### src/rtl/mem_stream_ctrl_pkg.sv
// Shared definitions for the stream-side RAM controller: state encodings and
// the address wrap helper used by both ports.
`ifndef CLOG2
`define CLOG2(x) $clog2(x)
`endif

package mem_stream_ctrl_pkg;

  typedef enum logic {
    W_IDLE = 1'b0,
    W_RUN  = 1'b1
  } wr_state_t;

  typedef enum logic {
    R_IDLE = 1'b0,
    R_RUN  = 1'b1
  } rd_state_t;

  // Explicit compare so depths that are not a power of two still wrap correctly
  function automatic int unsigned wrap_inc(input int unsigned addr, input int unsigned depth);
    return (addr == depth - 32'd1) ? 32'd0 : addr + 32'd1;
  endfunction

endpackage

### src/rtl/mem_stream_ctrl_skid.sv
// Two-entry output buffer absorbing the RAM read latency; head entry drives
// the output stream and stays stable until popped.
module mem_stream_ctrl_skid #(
  parameter int WIDTH = 8
) (
  input  logic             clock,
  input  logic             reset,
  input  logic             push,
  input  logic [WIDTH-1:0] push_data,
  input  logic             pop,
  output logic [WIDTH-1:0] head_data,
  output logic [1:0]       count
);

  logic [WIDTH-1:0] tail_data;

  // Push lands in the head when that slot is free after any pop, else the tail
  always_ff @(posedge clock or posedge reset) begin
    if (reset) begin
      head_data <= '0;
      tail_data <= '0;
      count     <= 2'd0;
    end else begin
      case ({push, pop})
        2'b10: begin
          if (count == 2'd0) head_data <= push_data;
          else               tail_data <= push_data;
          count <= count + 2'd1;
        end
        2'b01: begin
          head_data <= tail_data;
          count     <= count - 2'd1;
        end
        2'b11: begin
          if (count == 2'd1) begin
            head_data <= push_data;
          end else begin
            head_data <= tail_data;
            tail_data <= push_data;
          end
        end
        default: ;
      endcase
    end
  end

endmodule

### src/rtl/mem_stream_ctrl.sv
// Drives both ports of the dual-port RAM: port 0 loads an input stream into
// consecutive addresses, port 1 streams a consecutive range back out.
module mem_stream_ctrl
  import mem_stream_ctrl_pkg::*;
#(
  parameter int WIDTH  = 8,
  parameter int DEPTH  = 64,
  parameter int ADDR_W = `CLOG2(DEPTH)
) (
  input  logic              clock,
  input  logic              reset,
  input  logic              wr_start,
  input  logic [ADDR_W-1:0] wr_base,
  input  logic [ADDR_W:0]   wr_len,
  input  logic [WIDTH-1:0]  in_data,
  input  logic              in_valid,
  output logic              in_ready,
  output logic              wr_busy,
  output logic              wr_done,
  input  logic              rd_start,
  input  logic [ADDR_W-1:0] rd_base,
  input  logic [ADDR_W:0]   rd_len,
  output logic [WIDTH-1:0]  out_data,
  output logic              out_valid,
  input  logic              out_ready,
  output logic              rd_busy,
  output logic              rd_done,
  output logic [WIDTH-1:0]  mem_data_0,
  output logic [ADDR_W-1:0] mem_address_0,
  output logic              mem_wren_0,
  output logic [ADDR_W-1:0] mem_address_1,
  input  logic [WIDTH-1:0]  mem_q_1
);

  localparam logic [ADDR_W:0] LEN_ONE = 1;

  wr_state_t         wr_state;
  logic [ADDR_W-1:0] wr_addr;
  logic [ADDR_W:0]   wr_rem;

  assign in_ready      = (wr_state == W_RUN);
  assign wr_busy       = (wr_state == W_RUN);
  assign mem_wren_0    = in_valid & in_ready;
  assign mem_data_0    = in_data;
  assign mem_address_0 = wr_addr;

  // Write side: one RAM write per accepted input beat
  always_ff @(posedge clock or posedge reset) begin
    if (reset) begin
      wr_state <= W_IDLE;
      wr_addr  <= '0;
      wr_rem   <= '0;
      wr_done  <= 1'b0;
    end else begin
      wr_done <= 1'b0;
      if (wr_state == W_IDLE) begin
        if (wr_start) begin
          if (wr_len == '0) begin
            wr_done <= 1'b1;
          end else begin
            wr_state <= W_RUN;
            wr_addr  <= wr_base;
            wr_rem   <= wr_len;
          end
        end
      end else if (in_valid) begin
        wr_addr <= ADDR_W'(wrap_inc(32'(wr_addr), DEPTH));
        wr_rem  <= wr_rem - LEN_ONE;
        if (wr_rem == LEN_ONE) begin
          wr_state <= W_IDLE;
          wr_done  <= 1'b1;
        end
      end
    end
  end

  rd_state_t       rd_state;
  logic [ADDR_W:0] iss_rem;
  logic [ADDR_W:0] pop_rem;
  logic            inflight;
  logic [1:0]      buf_count;
  logic [2:0]      occupancy;
  logic            pop;
  logic            issue;

  assign pop       = out_valid & out_ready;
  assign out_valid = (buf_count != 2'd0);
  assign rd_busy   = (rd_state == R_RUN);
  assign occupancy = {1'b0, buf_count} + {2'b00, inflight};
  // Words already buffered or in flight must fit the two slots after this cycle's pop
  assign issue     = (rd_state == R_RUN) && (iss_rem != '0) &&
                     (occupancy < (3'd2 + {2'b00, pop}));

  // Read side: issue addresses ahead, finish when the last word leaves the buffer
  always_ff @(posedge clock or posedge reset) begin
    if (reset) begin
      rd_state      <= R_IDLE;
      mem_address_1 <= '0;
      iss_rem       <= '0;
      pop_rem       <= '0;
      inflight      <= 1'b0;
      rd_done       <= 1'b0;
    end else begin
      rd_done  <= 1'b0;
      inflight <= issue;
      if (rd_state == R_IDLE) begin
        if (rd_start) begin
          if (rd_len == '0) begin
            rd_done <= 1'b1;
          end else begin
            rd_state      <= R_RUN;
            mem_address_1 <= rd_base;
            iss_rem       <= rd_len;
            pop_rem       <= rd_len;
          end
        end
      end else begin
        if (issue) begin
          mem_address_1 <= ADDR_W'(wrap_inc(32'(mem_address_1), DEPTH));
          iss_rem       <= iss_rem - LEN_ONE;
        end
        if (pop) begin
          pop_rem <= pop_rem - LEN_ONE;
          if (pop_rem == LEN_ONE) begin
            rd_state <= R_IDLE;
            rd_done  <= 1'b1;
          end
        end
      end
    end
  end

  mem_stream_ctrl_skid #(
    .WIDTH(WIDTH)
  ) u_skid (
    .clock     (clock),
    .reset     (reset),
    .push      (inflight),
    .push_data (mem_q_1),
    .pop       (pop),
    .head_data (out_data),
    .count     (buf_count)
  );

endmodule
### config.mk
export PLATFORM = asap7
export DESIGN_NAME = mem_stream_ctrl
export DESIGN_NICKNAME = d
export VERILOG_FILES = /design/src/rtl/mem_stream_ctrl_pkg.sv /design/src/rtl/mem_stream_ctrl_skid.sv /design/src/rtl/mem_stream_ctrl.sv
export SDC_FILE = /design/constraint.sdc
export NUM_CORES = 1
export LEC_CHECK = 0
export BUFFER_PORTS_ARGS = -buffer_cell BUFx2_ASAP7_75t_R
export CORE_AREA = 1.2 1.2 13.1 9.8
export CORNER = TC
export CTS_CLUSTER_SIZE = 12
export DETAILED_ROUTE_END_ITERATION = 8
export DIE_AREA = 0 0 14.3 11
export PLACE_DENSITY = 0.8
export SYNTH_ARGS = -nofsm -noshare
export SYNTH_HDL_FRONTEND = slang
export SYNTH_SLANG_ARGS = --single-unit
export TNS_END_PERCENT = 5
### constraint.sdc
# times in ps, capacitances in fF
create_clock -name clock -period 320 [get_ports clock]
set_clock_uncertainty 20 [all_clocks]
set_input_delay 16 -clock clock [delete_from_list [all_inputs] [get_ports clock]]
set_output_delay 16 -clock clock [all_outputs]
set_load 0.5 [all_outputs]
==> results of run 1 <==
-- critical path, cell delays in order (launching register included) --
cell and delay [ps]:
DFFASRHQNx1 70, BUFx3 50, AOI21x1 51, NAND2x1 32
INVx2 23, OA222x2 37
-- Yosys cell counts --
cell / instances / area, µm²
AO211x2: 5 / 1.166
XOR2x2: 1 / 0.1604
NOR2x1: 17 / 1.487
AO221x1: 3 / 0.4374
AND4x2: 1 / 0.1166
AOI22x1: 3 / 0.4374
AO32x1: 8 / 0.9331
OR2x2: 6 / 0.5249
BUFx6f: 2 / 0.2916
OR3x1: 7 / 0.6124
AOI21x1: 8 / 0.9331
OA211x2: 3 / 0.3499
AND3x1: 30 / 2.624
NAND3x1: 8 / 1.283
OA222x2: 4 / 0.6998
AO21x1: 29 / 2.537
AND5x1: 1 / 0.1166
AOI211x1: 4 / 0.6998
OAI22x1: 14 / 2.041
AO222x2: 1 / 0.1750
OR4x1: 4 / 0.4082
TIEHIx1: 1 / 0.04374
OA22x2: 6 / 0.8748
AO22x1: 8 / 1.050
AND2x2: 7 / 0.6124
NOR3x1: 1 / 0.1604
INVx2: 1 / 0.05832
INVx1: 47 / 2.056
OAI21x1: 8 / 0.9331
NAND2x1: 19 / 1.662
AO31x2: 8 / 1.866
AND4x1: 8 / 0.8165
XNOR2x2: 1 / 0.1604
BUFx2: 29 / 2.114
OA21x2: 18 / 1.837
DFFASRHQNx1: 56 / 21.23
-- cells by family after synthesis --
| logic type | share of synthesized area [%] |
|---|---|
| compound gates | 31.72 |
| xor+xnor | 0.5995 |
| buf+inv | 8.447 |
| flops | 39.67 |
| other cells | 0.08174 |
| simple gates | 19.48 |
-- cells in the final DEF, fill, tap and decap left out, types with 14 or more instances in the layout --
cell type    count
BUFx2          166
DFFASRHQNx1     56
TIEHIx1         56
INVx1           46
AND3x1          30
AO21x1          29
NAND2x1         19
OA21x2          18
NOR2x1          17
OAI22x1         14
BUFx3           14
-- power by group through the flow --
stage,clock [µW],sequential (µW),combinational [µW]
floorplan,0,436,495
global placement,0,438,590
detailed placement,0,440,599
CTS,106,434,645
global route,111,441,681
finish,104,435,651
-- cell type report --
cell class | instances | area (µm²) | area share, %
Inverter | 48 | 2.129 | 3.063
Tap cell | 62 | 1.808 | 2.601
Tie cell | 56 | 2.449 | 3.524
Clock inverter | 2 | 0.1895 | 0.2727
Sequential cell | 56 | 21.23 | 30.54
Clock buffer | 6 | 0.5832 | 0.8391
Multi-Input combinational cell | 241 | 27.72 | 39.88
Timing Repair Buffer | 180 | 13.40 | 19.28
-- through the flow --
stage	utilization, %	instance area (µm²)	worst slack, ps	power (µW)	cells
2_1_floorplan	-	55.91	42.58	931.4	432
3_3_place_gp	62.14	61.51	30.88	1028	544
3_5_place_dp	62.14	61.51	22.19	1039	544
4_1_cts	70.22	69.50	20.30	1185	651
5_1_grt	70.22	69.50	4.614	1234	651
6_report	70.22	69.50	13.52	1190	651
-- flip-flops by register name, indices dropped and copies added, names as in the netlist, 2 cells and up --
name	cells
wr_rem	7
iss_rem	7
u_skid.count	2
mem_address_1	6
u_skid.tail_data	8
pop_rem	7
u_skid.head_data	8
mem_address_0	6
-- timing repair --
action / 4_1_cts / 5_1_grt
endpoints found under the setup margin: 0 / 0
hold buffers: 99 / 0
endpoints found under the hold margin: 78 / 0
-- per-layer routing --
metal	vias up	part of all wire, %	GRT usage (%)
M7	-	0	0
M2	2467	37	21.37
M5	0	4.1	2.781
M1	1709	-	-
M4	54	10	2.519
M3	351	49	19.01
M6	0	0	0
-- path summary, 6_finish.rpt --
kind	from	depth (start not counted)	to	slack [ps]
setup / recovery	rd_busy$_DFF_PP0_	5	iss_rem[4]$_DFFE_PP0P_	14
hold / removal	rd_base[2]	5	mem_address_1[2]$_DFFE_PP0P_	2
setup reg to reg	rd_busy$_DFF_PP0_	5	iss_rem[4]$_DFFE_PP0P_	14
hold reg to reg	pop_rem[4]$_DFFE_PP0P_	1	pop_rem[4]$_DFFE_PP0P_	38
max in group asynchronous	reset	6	pop_rem[4]$_DFFE_PP0P_	216
min in group asynchronous	reset	6	iss_rem[3]$_DFFE_PP0P_	6
==> results.json, run 1 <==
{
  "grt_overflow": 0,
  "ys_warn_count": 1,
  "period_share_pct": 95.78,
  "drcViolationCount": 0,
  "finalHoldViolCount": 0,
  "dp_hpwl_um": 829.4,
  "synth_area_um2": 53.51,
  "fmax_ghz": 3.263,
  "synth_cells": 377,
  "fillers": 478,
  "vias_per_cell": 7.037,
  "setup_tns_ps": 0,
  "numPortBuffers": 66,
  "grt_pass1_vias": 4299,
  "power_density_nw_per_um2": 17130,
  "hp-class": "primary input to flip-flop",
  "maxCapViolations": 0,
  "cts_made_buffers": 5,
  "seq_power_share_pct": 36.6,
  "dr_wl_m3_um": 595,
  "clock_latency_ps": 61,
  "synth_cell_types": 36,
  "slew_viol_final": 0,
  "path_class": "flip-flop to flip-flop",
  "cp-end-kind": "flip-flop",
  "drtIter0Drc": 151,
  "areaGrowthSynthToFinish_pct": 29.89,
  "cts_tree": "done",
  "clock_path_buffers": 2,
  "coreArea_um2": 98.98,
  "avgSynthCellArea_um2": 0.1419,
  "routed_wl_um": 1216,
  "synth-seq-area-share_pct": 39.67,
  "cp-start-kind": "flip-flop",
  "grt_max_degree": 31,
  "dieArea_um2": 157.3,
  "vias": 4581,
  "grt_pass1_wl_um": 1985,
  "power.switching_uw": 474.2,
  "n_antenna_cell": 0,
  "globalplace.congestion": 0.5647,
  "cts_sinks": 56,
  "drive_gt1_share_pct": 42.61,
  "cts-root-buf": "BUFx4",
  "status": "finished clean",
  "switching_share_pct": 39.84,
  "first_pass_iters": 4,
  "cts_resized": 0,
  "worst_slew_pin_slew_ps": 158.1,
  "routedWlPerCell_um": 1.868,
  "num_rows": 31,
  "crit_required_ps": 344,
  "setup_viol_count_final": 0,
  "combPwrFrac_pct": 54.7,
  "m2Wirelength_um": 445,
  "cts_setup_buffers": 0,
  "start_util_pct": 54.06,
  "fp.dieH_um": 11,
  "crit_fanout": 28,
  "rsz0062_at_grt": "false",
  "p_int_uw": 716.0,
  "fin_nets": 636,
  "post-route-min-period_ps": 306.5,
  "ant_nets": 0,
  "peakVddDrop_mv": 4.245,
  "h-tree-depth": 2,
  "die_w_um": 14.30,
  "timing.hold.ws_ps": 2.090,
  "grtUsageTotal_pct": 9.379,
  "p_leak_uw": 0.04922,
  "slew_headroom_pct": 50.60,
  "io-pin-count": 83,
  "clkPwrFrac_pct": 8.7,
  "cp.arrival_ps": 330,
  "ys_seq_elements": 56,
  "m4WireLength_um": 125,
  "cts.clk_slew.worst_paths_ps": 32
}
Power figures use the tool's default switching activity.
==> run 2: changes to the inputs <==
==> constraint.sdc (replaced) <==
# times in ps, capacitances in fF
create_clock -name clock -period 320 [get_ports clock]
set_clock_uncertainty 20 [all_clocks]
set_input_delay 96 -clock clock [delete_from_list [all_inputs] [get_ports clock]]
set_output_delay 96 -clock clock [all_outputs]
set_load 0.5 [all_outputs]
==> run 2 against run 1 <==
Effect of this change:
- setup slack got worse by 10 ps
- critical endpoint is now rd_busy
- register-to-register slack gained 16 ps
- sequential share of layout area increased by 2.2 points
- highest routed layer unchanged
- cell area is 6.9% lower
- clock-buffer cell count is 1 lower
==> results.json, run 2 (synthesis gave the netlist of run 1 again) <==
{
  "slew_headroom_pct": 52.61,
  "critPathTopFamily": "buffers and inverters",
  "num_rows": 31,
  "grtUsageTotal_pct": 8.542,
  "m4WireLength_um": 108,
  "cp.arrival_ps": 201,
  "grt_max_degree": 57,
  "crit_path_top_delay_cell": "DFFASRHQNx1",
  "rsz0062_at_grt": "true",
  "vias_per_cell": 7.308,
  "areaGrowthSynthToFinish_pct": 20.98,
  "fmax_ghz": 3.158,
  "n_antenna_cell": 0,
  "ant_nets": 0,
  "h-tree-depth": 2,
  "dr.max_layer_used": "M5",
  "numPortBuffers": 66,
  "setup_viol_count_final": 0,
  "place_ws_ps": -1.513,
  "place_area_um2": 62.91,
  "slew_viol_final": 0,
  "worstReg2RegEnd": "mem_address_1[3]$_DFFE_PP0P_",
  "p_leak_uw": 0.04677,
  "reg2reg_depth": 6,
  "first_pass_iters": 3,
  "cts_made_buffers": 5,
  "reg_top3": "u_skid.head_data: 8 flops, u_skid.tail_data: 8 flops",
  "period_share_pct": 98.95,
  "cts.clk_slew.worst_paths_ps": 29,
  "path_class": "flip-flop to output port",
  "drive_gt1_share_pct": 34.50,
  "coreArea_um2": 98.98,
  "finalWorstSetupSlack_ps": 3.351,
  "setup_tns_ps": 0,
  "finalHoldViolCount": 0,
  "fin_nets": 561,
  "slowest_delay_ps": 65,
  "routedWlPerCell_um": 1.970,
  "vias": 4202,
  "io-pin-count": 83,
  "r2r_start": "u_skid.count[1]$_DFFE_PP0P_",
  "crit_cells": 3,
  "crit_fanout": 25,
  "crit_path_end": "rd_busy",
  "m2Wirelength_um": 452,
  "hp-class": "primary input to flip-flop",
  "fp.dieH_um": 11,
  "grt_pass1_wl_um": 1801,
  "maxCapViolations": 0,
  "cts_sinks": 56,
  "worst_slew_pin_slew_ps": 151.7,
  "die_w_um": 14.30,
  "drcViolationCount": 0,
  "r2r_slack_ps": 30,
  "clock_path_buffers": 2,
  "grt_overflow": 0,
  "crit_required_ps": 204,
  "grt_pass1_vias": 3823,
  "post-route-util_pct": 65.40,
  "routed_wl_um": 1133,
  "cts-root-buf": "BUFx4",
  "fillers": 565,
  "peakVddDrop_mv": 3.529,
  "crit_start": "rd_busy$_DFF_PP0_",
  "dr_wl_m3_um": 535,
  "cp-start-kind": "flip-flop",
  "dieArea_um2": 157.3,
  "dp_hpwl_um": 846.5,
  "globalplace.congestion": 0.5708,
  "power_density_nw_per_um2": 17980,
  "cts_tree": "done",
  "final_common_cell": "BUFx2",
  "final_area_um2": 64.74,
  "hold_buffers": 0,
  "cp_num_buf_inv": 3,
  "drtIter0Drc": 103,
  "start_util_pct": 54.06,
  "clock_latency_ps": 61,
  "status": "finished clean",
  "final_cell_mix": "64 x BUFx2, 56 x DFFASRHQNx1, 56 x TIEHIx1, 44 x INVx1, 35 x BUFx3",
  "post-route-min-period_ps": 316.6,
  "cp_cell_sequence": "INVx1 -> BUFx10 -> BUFx6f",
  "cp-end-kind": "output port"
}
==> run 2: cell count changes in the layout (fill, tap and decap cells not counted) <==
| cell | previous run | this run |
|---|---|---|
| BUFx2 | 166 | 64 |
| BUFx3 | 14 | 35 |
| BUFx6f | 1 | 5 |
| INVx1 | 46 | 44 |
| INVx2 | 2 | 4 |
| INVx3 | 0 | 2 |
| AND2x2 | 7 | 6 |
| AND2x4 | 0 | 1 |
| BUFx10 | 0 | 1 |
| INVx4 | 1 | 0 |
| INVx5 | 1 | 0 |
==> run 2: cell type report <==
cell class / instances / area, µm² / share of cell area [%]
Inverter: 48 / 2.158 / 3.333
Clock buffer: 5 / 0.5103 / 0.7883
Clock inverter: 2 / 0.1458 / 0.2252
Tap cell: 62 / 1.808 / 2.793
Tie cell: 56 / 2.449 / 3.784
Sequential cell: 56 / 21.23 / 32.79
Timing Repair Buffer: 105 / 8.661 / 13.38
Multi-Input combinational cell: 241 / 27.77 / 42.91
==> run 2: worst min path at each step <==
stage	from	endpoint	slack [ps]	depth (start not counted)
after floorplan	pop_rem[2]$_DFFE_PP0P_	pop_rem[2]$_DFFE_PP0P_	38	1
after global placement	wr_rem[4]$_DFFE_PP0P_	wr_rem[4]$_DFFE_PP0P_	40	1
after detailed placement	wr_rem[4]$_DFFE_PP0P_	wr_rem[4]$_DFFE_PP0P_	40	1
after CTS	wr_base[4]	mem_address_0[4]$_DFFE_PP0P_	31	3
after global routing	wr_base[4]	mem_address_0[4]$_DFFE_PP0P_	31	3
final	wr_base[4]	mem_address_0[4]$_DFFE_PP0P_	32	3
==> run 2: report_power, final <==
part | switching [µW] | internal [µW]
clock | 63.5 | 31.3
sequential | 94.4 | 340
combinational | 305 | 330
total | 463 | 701
==> run 2: worst min-delay path, cell delays in order <==
cell and delay, ps:
BUFx2 15, AOI22x1 9, OAI22x1 9
==> run 2: timing repair <==
action / CTS / global route
setup buffers: 3 / 7
gates resized for setup: 3 / 7
endpoints found under the setup margin: 6 / 4
==> run 2: through the flow <==
stage / hold WS [ps] / total power, µW / instances
final: 32.33 / 1164 / 575
after global routing: 30.67 / 1206 / 575
after CTS: 30.92 / 1159 / 568
after detailed placement: 40.38 / 1059 / 558
after global placement: 39.75 / 1047 / 558
after floorplan: 37.78 / 931.4 / 432
==> run 2: routing by layer <==
layer  vias up  global-route usage, %
M7           -                      0
M6           0                      0
M5           0                  2.172
M4          56                  2.000
M3         284                  16.68
M2        2304                  20.75
M1        1558                      -
